File: src/rtl/auto_script_sequencer_if.sv
// Script sequencer bundle: mode/pause requests, MK9 ROM port and car drive outputs.
`timescale 1ns/1ps
interface auto_script_sequencer_if #(
    parameter int ADDR_W = 3
);
    logic              auto_req;
    logic              pause;
    logic [ADDR_W-1:0] rom_addr;
    logic [7:0]        rom_q;
    logic [2:0]        car_sw;
    logic [1:0]        car_key;
    logic              auto_active;
    logic              step_pulse;
    logic              loop_done;

    modport slave (
        input  auto_req, pause, rom_q,
        output rom_addr, car_sw, car_key, auto_active, step_pulse, loop_done
    );

    modport master (
        output auto_req, pause, rom_q,
        input  rom_addr, car_sw, car_key, auto_active, step_pulse, loop_done
    );
endinterface

File: src/rtl/auto_script_sequencer.sv
// Plays the MK9 script into the car instance with per-entry dwell, pause and
// restart-from-entry-0 whenever auto mode is re-entered.
//
// state  | meaning
// MANUAL | manual controls own the display, all outputs idle
// FETCH  | rom_addr stable, waiting ROM_LAT cycles for rom_q
// LOAD   | rom_q valid, applied to car outputs at the closing edge
// HOLD   | dwell countdown (frozen while pause=1)
`timescale 1ns/1ps
module auto_script_sequencer #(
    parameter int TICK_DIV = 20000000,
    parameter int ADDR_W   = 3,
    parameter int ROM_LAT  = 1
) (
    input  logic                  ADC_CLK_10,
    input  logic                  reset,
    auto_script_sequencer_if.slave bus
);

    typedef enum logic [1:0] {MANUAL, FETCH, LOAD, HOLD} state_t;

    localparam int                TW         = (TICK_DIV > 1) ? $clog2(TICK_DIV) : 1;
    localparam logic [TW-1:0]     TICK_LAST  = TW'(TICK_DIV - 1);
    localparam logic [1:0]        FETCH_LAST = 2'(ROM_LAT - 1);
    localparam logic [ADDR_W-1:0] ADDR_LAST  = '1;

    state_t            state, state_nxt;
    logic [ADDR_W-1:0] addr, addr_nxt;
    logic [1:0]        fetch_cnt, fetch_nxt;
    logic [TW-1:0]     tick, tick_nxt;
    logic [3:0]        units, units_nxt;
    logic [2:0]        sw, sw_nxt;
    logic [1:0]        key, key_nxt;
    logic              active, active_nxt;
    logic              step, step_nxt;
    logic              ldone, ldone_nxt;
    logic              tick_wrap;
    logic              hold_expire;

    assign tick_wrap   = !bus.pause && (tick == TICK_LAST);
    assign hold_expire = tick_wrap && (units == 4'd1);

    assign bus.rom_addr    = addr;
    assign bus.car_sw      = sw;
    assign bus.car_key     = key;
    assign bus.auto_active = active;
    assign bus.step_pulse  = step;
    assign bus.loop_done   = ldone;

    // State and registered outputs/counters; reset wins over everything.
    always_ff @(posedge ADC_CLK_10) begin
        if (reset) begin
            state     <= MANUAL;
            addr      <= '0;
            fetch_cnt <= '0;
            tick      <= '0;
            units     <= '0;
            sw        <= '0;
            key       <= 2'b11;
            active    <= 1'b0;
            step      <= 1'b0;
            ldone     <= 1'b0;
        end else begin
            state     <= state_nxt;
            addr      <= addr_nxt;
            fetch_cnt <= fetch_nxt;
            tick      <= tick_nxt;
            units     <= units_nxt;
            sw        <= sw_nxt;
            key       <= key_nxt;
            active    <= active_nxt;
            step      <= step_nxt;
            ldone     <= ldone_nxt;
        end
    end

    // Next state; dropping auto_req beats any LOAD capture or HOLD expiry.
    always_comb begin
        state_nxt = state;
        case (state)
            MANUAL: if (bus.auto_req) state_nxt = FETCH;
            FETCH: begin
                if (!bus.auto_req)               state_nxt = MANUAL;
                else if (fetch_cnt == FETCH_LAST) state_nxt = LOAD;
            end
            LOAD: begin
                if (!bus.auto_req) state_nxt = MANUAL;
                else               state_nxt = HOLD;
            end
            HOLD: begin
                if (!bus.auto_req)   state_nxt = MANUAL;
                else if (hold_expire) state_nxt = FETCH;
            end
            default: state_nxt = MANUAL;
        endcase
    end

    // Next values of outputs and dwell counters; pulses default low.
    always_comb begin
        addr_nxt   = addr;
        fetch_nxt  = fetch_cnt;
        tick_nxt   = tick;
        units_nxt  = units;
        sw_nxt     = sw;
        key_nxt    = key;
        active_nxt = active;
        step_nxt   = 1'b0;
        ldone_nxt  = 1'b0;
        if (state_nxt == MANUAL) begin
            addr_nxt   = '0;
            fetch_nxt  = '0;
            tick_nxt   = '0;
            units_nxt  = '0;
            sw_nxt     = '0;
            key_nxt    = 2'b11;
            active_nxt = 1'b0;
        end else begin
            case (state)
                MANUAL: begin
                    addr_nxt   = '0;
                    fetch_nxt  = '0;
                    active_nxt = 1'b1;
                end
                FETCH: fetch_nxt = fetch_cnt + 2'd1;
                LOAD: begin
                    sw_nxt    = bus.rom_q[2:0];
                    key_nxt   = {bus.rom_q[3], bus.rom_q[4]};
                    units_nxt = {1'b0, bus.rom_q[7:5]} + 4'd1;
                    tick_nxt  = '0;
                    step_nxt  = 1'b1;
                end
                HOLD: begin
                    if (!bus.pause) begin
                        if (tick_wrap) begin
                            tick_nxt  = '0;
                            units_nxt = units - 4'd1;
                            if (hold_expire) begin
                                addr_nxt  = addr + ADDR_W'(1);
                                fetch_nxt = '0;
                                ldone_nxt = (addr == ADDR_LAST);
                            end
                        end else begin
                            tick_nxt = tick + TW'(1);
                        end
                    end
                end
                default: ;
            endcase
        end
    end

endmodule

File: src/flat_wrapper.sv
// flat-port wrapper written by rule: the top's interface ports become plain ports
module auto_script_sequencer_flat 
#(
    parameter int TICK_DIV = 20000000,
    parameter int ADDR_W   = 3,
    parameter int ROM_LAT  = 1
)
  (ADC_CLK_10, reset, bus_auto_req, bus_pause, bus_rom_q, bus_rom_addr, bus_car_sw, bus_car_key, bus_auto_active, bus_step_pulse, bus_loop_done);
  auto_script_sequencer_if #(.ADDR_W(ADDR_W)) bus_i ();
  input  logic ADC_CLK_10;
  input  logic reset;
  input wire logic [$bits(bus_i.auto_req)-1:0] bus_auto_req;
  input wire logic [$bits(bus_i.pause)-1:0] bus_pause;
  input wire logic [$bits(bus_i.rom_q)-1:0] bus_rom_q;
  output wire logic [$bits(bus_i.rom_addr)-1:0] bus_rom_addr;
  output wire logic [$bits(bus_i.car_sw)-1:0] bus_car_sw;
  output wire logic [$bits(bus_i.car_key)-1:0] bus_car_key;
  output wire logic [$bits(bus_i.auto_active)-1:0] bus_auto_active;
  output wire logic [$bits(bus_i.step_pulse)-1:0] bus_step_pulse;
  output wire logic [$bits(bus_i.loop_done)-1:0] bus_loop_done;
  assign bus_i.auto_req = bus_auto_req;
  assign bus_i.pause = bus_pause;
  assign bus_i.rom_q = bus_rom_q;
  assign bus_rom_addr = bus_i.rom_addr;
  assign bus_car_sw = bus_i.car_sw;
  assign bus_car_key = bus_i.car_key;
  assign bus_auto_active = bus_i.auto_active;
  assign bus_step_pulse = bus_i.step_pulse;
  assign bus_loop_done = bus_i.loop_done;
  auto_script_sequencer #(.TICK_DIV(TICK_DIV), .ADDR_W(ADDR_W), .ROM_LAT(ROM_LAT)) u_core (.ADC_CLK_10(ADC_CLK_10), .reset(reset), .bus(bus_i));
endmodule
File: config.mk
export PLATFORM = asap7
export DESIGN_NAME = auto_script_sequencer_flat
export DESIGN_NICKNAME = d
export VERILOG_FILES = /design/src/rtl/auto_script_sequencer_if.sv /design/src/rtl/auto_script_sequencer.sv /design/src/flat_wrapper.sv
export SDC_FILE = /design/constraint.sdc
export NUM_CORES = 1
export LEC_CHECK = 0
export BUFFER_PORTS_ARGS = -buffer_cell BUFx4_ASAP7_75t_R
export CAP_MARGIN = 20
export CORE_MARGIN = 2
export CORE_UTILIZATION = 34
export CORNER = TC
export CTS_CLUSTER_SIZE = 40
export DETAILED_ROUTE_END_ITERATION = 10
export PLACE_DENSITY = 0.51
export SLEW_MARGIN = 25
export SYNTH_ARGS = -nofsm -noshare
export SYNTH_HDL_FRONTEND = slang
export SYNTH_SLANG_ARGS = --single-unit
File: constraint.sdc
# times in ps, capacitances in fF
create_clock -name ADC_CLK_10 -period 315 [get_ports ADC_CLK_10]
set_input_delay 15.75 -clock ADC_CLK_10 [delete_from_list [all_inputs] [get_ports ADC_CLK_10]]
set_output_delay 15.75 -clock ADC_CLK_10 [all_outputs]
set_load 2 [all_outputs]
== Yosys cells after proc, flatten, opt, wreduce, memory -nomap -nowiden ==
Cells that the tools add are included.
Storage, ports and cells
  input bits: 12
  register bits: 44
  logic and storage cells: 64
  output and inout bits: 11
Cells by class
  bitwise gates (word level): 3
  eq/ne operators: 9
  $add $sub $neg: 5
  muxes and demuxes: 22
  reductions and logical operators: 15
Operators with widths (number)
  two-way mux 25 bit: 2
  one-hot mux 25 bit (2 select lines): 1
  adder 25 x 1 -> 25 bit, second input constant: 1
  == test 25 bit, second input constant: 1
  two-way mux 2 bit: 9
  two-way mux 3 bit: 3
  two-way mux 4 bit: 2
  one-hot mux 2 bit (4 select lines): 1
  one-hot mux 4 bit (2 select lines): 1
  AND reduction 4 bit: 2
  logical NOT 2 bit: 3
  one-hot mux 2 bit (3 select lines): 1
  one-hot mux 3 bit (2 select lines): 1
  OR reduction 6 bit: 1
  adder 3 x 1 -> 4 bit, second input constant: 1
  == test 2 bit, second input constant: 2
  == test 4 x 1 -> 1 bit, second input constant: 1
  != test 2 x 1 -> 1 bit, second input constant: 2
  nonzero test 2 bit: 2
  subtractor 4 x 1 -> 4 bit, second input constant: 1
  adder 3 x 1 -> 3 bit, second input constant: 1
  == test 3 bit, second input constant: 1
  NOT 1 bit: 3
  AND reduction 3 bit: 1
  9 further kinds: 10

== Logic depth before layout (Yosys ltp) ==
Gate-level depths: netlist of run 1.
  word-level depth: 8
  gate-level depth with buffers: 8
  depth with buffers taken out: 6

== Worst setup path after synthesis of run 1 ==
OpenSTA, ideal clock, no wires.
  path kind: register to register
  start point: register u_core.tick[0]
  end point: register u_core.tick[23]
  clock period less this slack: 359.3 ps
  stages on the path, launching flop included: 8
  path slack: -44.3 ps
  buffers on the path: 1
  required time: 299.8 ps
  data arrival time: 344.1 ps
  setup time: 15.2 ps
  cell sequence: DFFHQNx1 -> OR5x1 -> OR4x1 -> OR5x1 -> BUFx3 -> OR4x1 -> XOR2x2 -> AND2x4
Between the ends
  word-level cells in the longest chain between the ends: 8
  elaborated cells between the ends (all ways): 12
  classes of those cells: 1 x add/sub; 1 x eq/ne; 6 x mux; 4 x reduce/logical
Ends and longest elaborated chain
  start, declared: line auto_script_sequencer.sv:30  | logic [TW-1:0] tick, tick_nxt;
  start signal, assigned: line auto_script_sequencer.sv:67  | tick <= tick_nxt;
  parallel branches: the longest is 8 deep, another holds adder 25 x 1 -> 25 bit
Parallel ways; which one is timed is not known. The select of a mux whose other input is x is not followed.
A chain may end at the register's enable or synchronous reset.

== Worst setup path in the final report of run 1 ==
  start point: register u_core.tick[3]
  end point: register u_core.tick[18]
Same word-level chain as after synthesis.

==> results.yml, run 1 <==
clocking:
  cts.sinks: 44
  clk_path_buf_depth: 2
  cts_made_buffers: 5
  cts_root_buffer: "BUFx2"
  path_clk_slew_ps: 45
  cts_tree: "done"
  clk_latency_ps: 57
  htreeDepth: 2
floorplan:
  core_um2: 91.9
  row_count: 35
  ios: 23
  dieArea_um2: 191
  die_h_um: 13.8
  initial_core_util: 0.356
  die_x_um: 13.8
pwr:
  powerDensity_nw_per_um2: 6830
  vdd_ir_drop_max_mv: 2.43
  leakagePower_nw: 41.3
  power_mw: 0.279
setup_path:
  r2r_end: "u_core.tick[18]"
  r2r_setup_slack_ps: -5
  cp_top_family: "simple AND/OR/NAND/NOR gates"
  critPathMaxStageDelay_ps: 60
  critPathCaptureType: "register"
  startpoint_type: "register"
  crit_path_top_delay_cell: "DFFHQNx1"
  worstPathCellList: "OR5x1 -> OR4x1 -> OR5x1 -> BUFx3 -> OR4x1 -> XNOR2x1 -> AND2x4"
  cp_max_fo: 4
  worstPathRequired_ps: 363
  cp.arrival_ps: 368
  r2r_cells: 7
  path_class: "register to register"
  reg2reg_from: "u_core.tick[3]"
  cp_num_buf_inv: 1
global_route:
  grt_max_degree: 20
  grt-ovfl-total: 0
  grt_util_all_layers: 0.0418
  grt_pass1_wl_um: 1070
  grt_pass1_vias: 2308
worst_hold_path:
  min_from: "bus_rom_q[5]"
  hold_class: "input port to register"
  holdPathEnd: "u_core.units[0]"
  hold_depth: 4
drt:
  vias_per_cell: 6.26
  wire_per_inst_um: 1.65
  routed_wl_um: 659
  dr.first_iter.drc_count: 53
  dr_total_vias: 2502
  first_pass_iters: 3
  ant_nets: 0
  route.detailed.drc: 0
synth:
  synthesis.instances: 265
  synth_area_um2: 32.7
  syn_avg_cell_area_um2: 0.124
  synthesis.nets: 277
  ys_seq_area_frac: 0.392
  synth-async-reset-ratio: 0
  yosys_warnings: 1
  synth_seq_cells: 44
  synthFlopType: "DFFHQNx1"
  synth_cell_type_count: 28
sta:
  finalClockSkew_ps: 6.73
  tightestPinTransition_ps: 87.4
  post-route-period-util: 1.02
  slew_violations: 0
  rsz0062_at_grt: "true"
  fin_setup_tns_ps: -6.69
  finalSetupViolCount: 3
  fin_ws_ps: -5.17
  max_freq_ghz: 3.12
  finalHoldViolCount: 0
  layout_min_cycle_time_ps: 320
  slew_headroom: 0.727
job:
  drv_cap: 0
run_status:
  status: "complete, but fails checks"
  violations: "setup timing"
layout:
  area_growth_pct: 24.8
  drive_gt1_frac: 0.385
  multi_input_area_um2: 17.6
  post-route-util: 0.445
  antenna_cells: 0
  nNetsFinal: 341
  n_fill_cell: 455
  regArea_um2: 12.8
placement:
  dp_hpwl_um: 495
  portBuffers: 22
  gp_congestion: 0.532
[power breakdown]
| part | total, mW | leakage (nW) | internal (mW) | switching [mW] |
|---|---|---|---|---|
| Combinational | 0.0241 | 30.9 | 0.0125 | 0.0116 |
| Sequential | 0.166 | 9.63 | 0.165 | 0.000889 |
| Clock | 0.0890 | 0.793 | 0.0339 | 0.0551 |
| Total | 0.279 | 41.3 | 0.211 | 0.0676 |
[synth_stat cells, types with 4 or more instances]
cell type,count,area share
OR5x1,9,0.032
OR2x2,11,0.029
OR4x1,7,0.022
DFFHQNx1,44,0.39
BUFx2,9,0.020
AND4x1,10,0.031
XOR2x2,4,0.020
AND3x1,25,0.067
NAND2x1,17,0.045
AO21x1,15,0.040
AND2x2,9,0.024
OR3x1,12,0.032
OAI21x1,7,0.025
OA211x2,5,0.018
INVx1,38,0.051
NOR2x1,9,0.024
OA21x2,15,0.047
[state kept, by name, indices dropped and copies added (netlist names)]
signal	flops
u_core.bus.car_key	2
u_core.tick	25
u_core.state	2
u_core.bus.loop_done	1
u_core.bus.auto_active	1
u_core.bus.step_pulse	1
u_core.fetch_cnt	2
u_core.bus.car_sw	3
u_core.units	4
u_core.bus.rom_addr	3
[cells by family after synthesis]
kind of cell,count (synthesis),synth area share
buffers and inverters,48,0.0735
DFF,44,0.392
and+or+nand+nor,113,0.323
AOI/OAI and AO/OA,53,0.176
xor gates and xnor gates,7,0.0352
[worst max path at each step]
stage / startpoint / to / slack (ps) / cells past startpoint
after detailed placement: u_core.tick[3] / u_core.tick[18] / -11 / 7
after floorplan: u_core.tick[0] / u_core.tick[23] / -43 / 7
after CTS: u_core.tick[3] / u_core.tick[18] / -7 / 7
after global placement: u_core.tick[3] / u_core.tick[18] / -9 / 7
final: u_core.tick[3] / u_core.tick[18] / -5 / 7
after global routing: u_core.tick[3] / u_core.tick[18] / -11 / 7
[per-stage QoR]
step           setup slack, ps  cells  hold WS (ps)  instance area [um2]
2_1_floorplan            -42.6    265          22.0                 32.8
3_3_place_gp             -9.42    373          47.4                 38.6
3_5_place_dp             -11.0    373          47.5                 38.6
4_1_cts                  -6.96    396         0.922                 40.4
5_1_grt                  -11.0    400          1.26                 40.9
6_report                 -5.17    400          3.82                 40.9
[worst min-delay path, stage by stage]
cell and delay [ps]:
BUFx4 22, AOI21x1 9, OA21x2 22, OA21x2 15
[cell type report]
type                            instances  share of cell area
Tap cell                               70              0.0500
Multi-Input combinational cell        173               0.430
Clock inverter                          1             0.00178
Inverter                               38              0.0410
Clock buffer                            7              0.0157
Timing Repair Buffer                   67               0.147
Sequential cell                        44               0.314
[cells in the final DEF, fill, tap and decap left out, drive strengths merged, types with 2 or more instances in the layout]
| master | count |
|---|---|
| BUF | 74 |
| DFFHQN | 44 |
| INV | 39 |
| AND3 | 25 |
| NAND2 | 17 |
| OA21 | 15 |
| AO21 | 15 |
| OR3 | 12 |
| OR2 | 11 |
| AND2 | 11 |
| AND4 | 10 |
| OR5 | 9 |
| NOR2 | 9 |
| OR4 | 7 |
| OAI21 | 7 |
| OA211 | 5 |
| XOR2 | 4 |
| AOI21 | 3 |
| AO22 | 3 |
| XNOR2 | 3 |
| AOI22 | 2 |
| AND5 | 2 |
[layer usage]
metal,routed length (um),vias up,GRT usage
M6,0,0,0
M2,279,1342,0.0946
M4,37,21,0.0122
M3,323,96,0.0825
M7,0,-,0
M1,-,1043,-
M5,19,0,0.0138
[what timing repair did]
item,in CTS,in global routing
hold buffers,14,1
pin swaps,2,5
hold endpoints to repair,8,1
endpoints found under the setup margin,7,18
resized for setup,0,2
setup buffers,1,3
No activity file was read; power rests on OpenSTA's default activity.
==> run 2: changes to the inputs <==
REMOVE_ABC_BUFFERS = 1   (was unset)
SETUP_SLACK_MARGIN = 5.0   (was unset)
==> results.yml, run 2 (synthesis results as in run 1) <==
run_status:
  status: "complete, but fails checks"
  violations: "setup timing"
placement:
  portBuffers: 22
  gp_congestion: 0.560
  dp_hpwl_um: 511
  post-place-ws_ps: -11.6
layout:
  regMostFlops: "u_core.tick"
  post-route-util: 0.449
  multi_input_area_um2: 17.6
  regArea_um2: 12.8
  area_growth_pct: 25.9
  largest_register_ffs: 25
  n_fill_cell: 489
  antenna_cells: 0
  largestRegisters: "u_core.tick (25), u_core.units (4)"
  mostFrequentLayoutCells: "44 x DFFHQNx1, 37 x INVx1, 35 x BUFx3, 24 x AND3x1, 22 x BUFx4"
  nNetsFinal: 345
  drive_gt1_frac: 0.393
  final_common_cell: "DFFHQNx1"
worst_hold_path:
  hold_class: "input port to register"
sta:
  fin_setup_tns_ps: -0.467
  fin_hold_ws_ps: 2.36
  rsz0062_at_grt: "true"
  post-route-period-util: 1.00
  tightestPinTransition_ps: 81.5
  finalClockSkew_ps: 6.01
  max_freq_ghz: 3.17
  fin_ws_ps: -0.467
  finalHoldViolCount: 0
  layout_min_cycle_time_ps: 315
  slew_headroom: 0.745
  slew_violations: 0
  finalSetupViolCount: 1
global_route:
  grt_util_all_layers: 0.0421
  grt-ovfl-total: 0
  grt_pass1_wl_um: 1070
  grt_pass1_vias: 2255
  grt_max_degree: 20
clocking:
  cts_root_buffer: "BUFx2"
  path_clk_slew_ps: 40
  htreeDepth: 2
  cts_made_buffers: 5
  clk_path_buf_depth: 2
  clk_latency_ps: 56
  cts_tree: "done"
  cts.sinks: 44
drt:
  route.detailed.drc: 0
  wl_m2_um: 296
  dr_total_vias: 2459
  dr.first_iter.drc_count: 83
  first_pass_iters: 2
  routed_wl_um: 671
  wl_m4_um: 45
  wire_per_inst_um: 1.67
  ant_nets: 0
  m3_wirelength_um: 317
  vias_per_cell: 6.10
floorplan:
  ios: 23
  die_h_um: 13.8
  initial_core_util: 0.356
  dieArea_um2: 191
  core_um2: 91.9
  die_x_um: 13.8
  row_count: 35
setup_path:
  cp.arrival_ps: 360
  startpoint_type: "register"
  crit_path_top_delay_cell: "DFFHQNx1"
  critPathCaptureType: "register"
  worstPathRequired_ps: 360
  cp_num_buf_inv: 1
  cp_top_family: "simple AND/OR/NAND/NOR gates"
  path_class: "register to register"
  cp_max_fo: 4
  critPathMaxStageDelay_ps: 60
  worstPathCellList: "OR5x1 -> OR4x1 -> OR5x1 -> BUFx3 -> OR4x1 -> XNOR2x1 -> AND2x4"
pwr:
  power_mw: 0.274
  powerDensity_nw_per_um2: 6660
  vdd_ir_drop_max_mv: 1.91
  leakagePower_nw: 42.3
job:
  drv_cap: 0
-- run 2: final timing paths --
kind                          from                      to  slack [ps]  cells past startpoint
max                 u_core.tick[4]         u_core.tick[18]        -0.5                      7
min                          reset  u_core.bus.auto_active           2                      5
max reg2reg         u_core.tick[4]         u_core.tick[18]        -0.5                      7
min reg2reg  u_core.bus.car_key[0]   u_core.bus.car_key[0]          52                      1
-- run 2: repair_timing --
action	4_1_cts	5_1_grt
pin swaps	13	11
hold buffers	13	0
hold endpoints to repair	8	0
resized for setup	1	3
endpoints found under the setup margin	17	19
setup buffers	2	7
-- run 2: cell type report --
type	count	area share
repair buffers	71	0.155
inverters	38	0.0407
multi-input cells	173	0.428
flip-flops and latches	44	0.311
well taps	70	0.0495
clock buffers	7	0.0156
-- run 2: per-layer routing --
layer  vias up  share of wire  track usage
M5           0          0.018      0.00939
M3          70           0.47       0.0814
M4          18          0.067       0.0182
M2        1319           0.44       0.0959
M7           -              0            0
M1        1052              -            -
M6           0              0            0
-- run 2: per-stage QoR --
step / instances / cell area, um2
global route: 403 / 41.2
detailed placement: 374 / 38.6
floorplan: 255 / 32.0
global placement: 374 / 38.6
finish: 403 / 41.2
CTS: 396 / 40.5
-- run 2: report_power, final --
part | internal [mW] | leakage [nW] | switching, mW | total, mW
logic | 0.0122 | 32.0 | 0.0114 | 0.0236
clock network | 0.0327 | 0.716 | 0.0522 | 0.0849
registers | 0.165 | 9.63 | 0.000922 | 0.166
-- run 2: tightest hold or removal path, stage by stage --
cell	delay, ps
BUFx4	19
INVx1	8
NAND2x1	9
BUFx2	19
AOI21x1	8
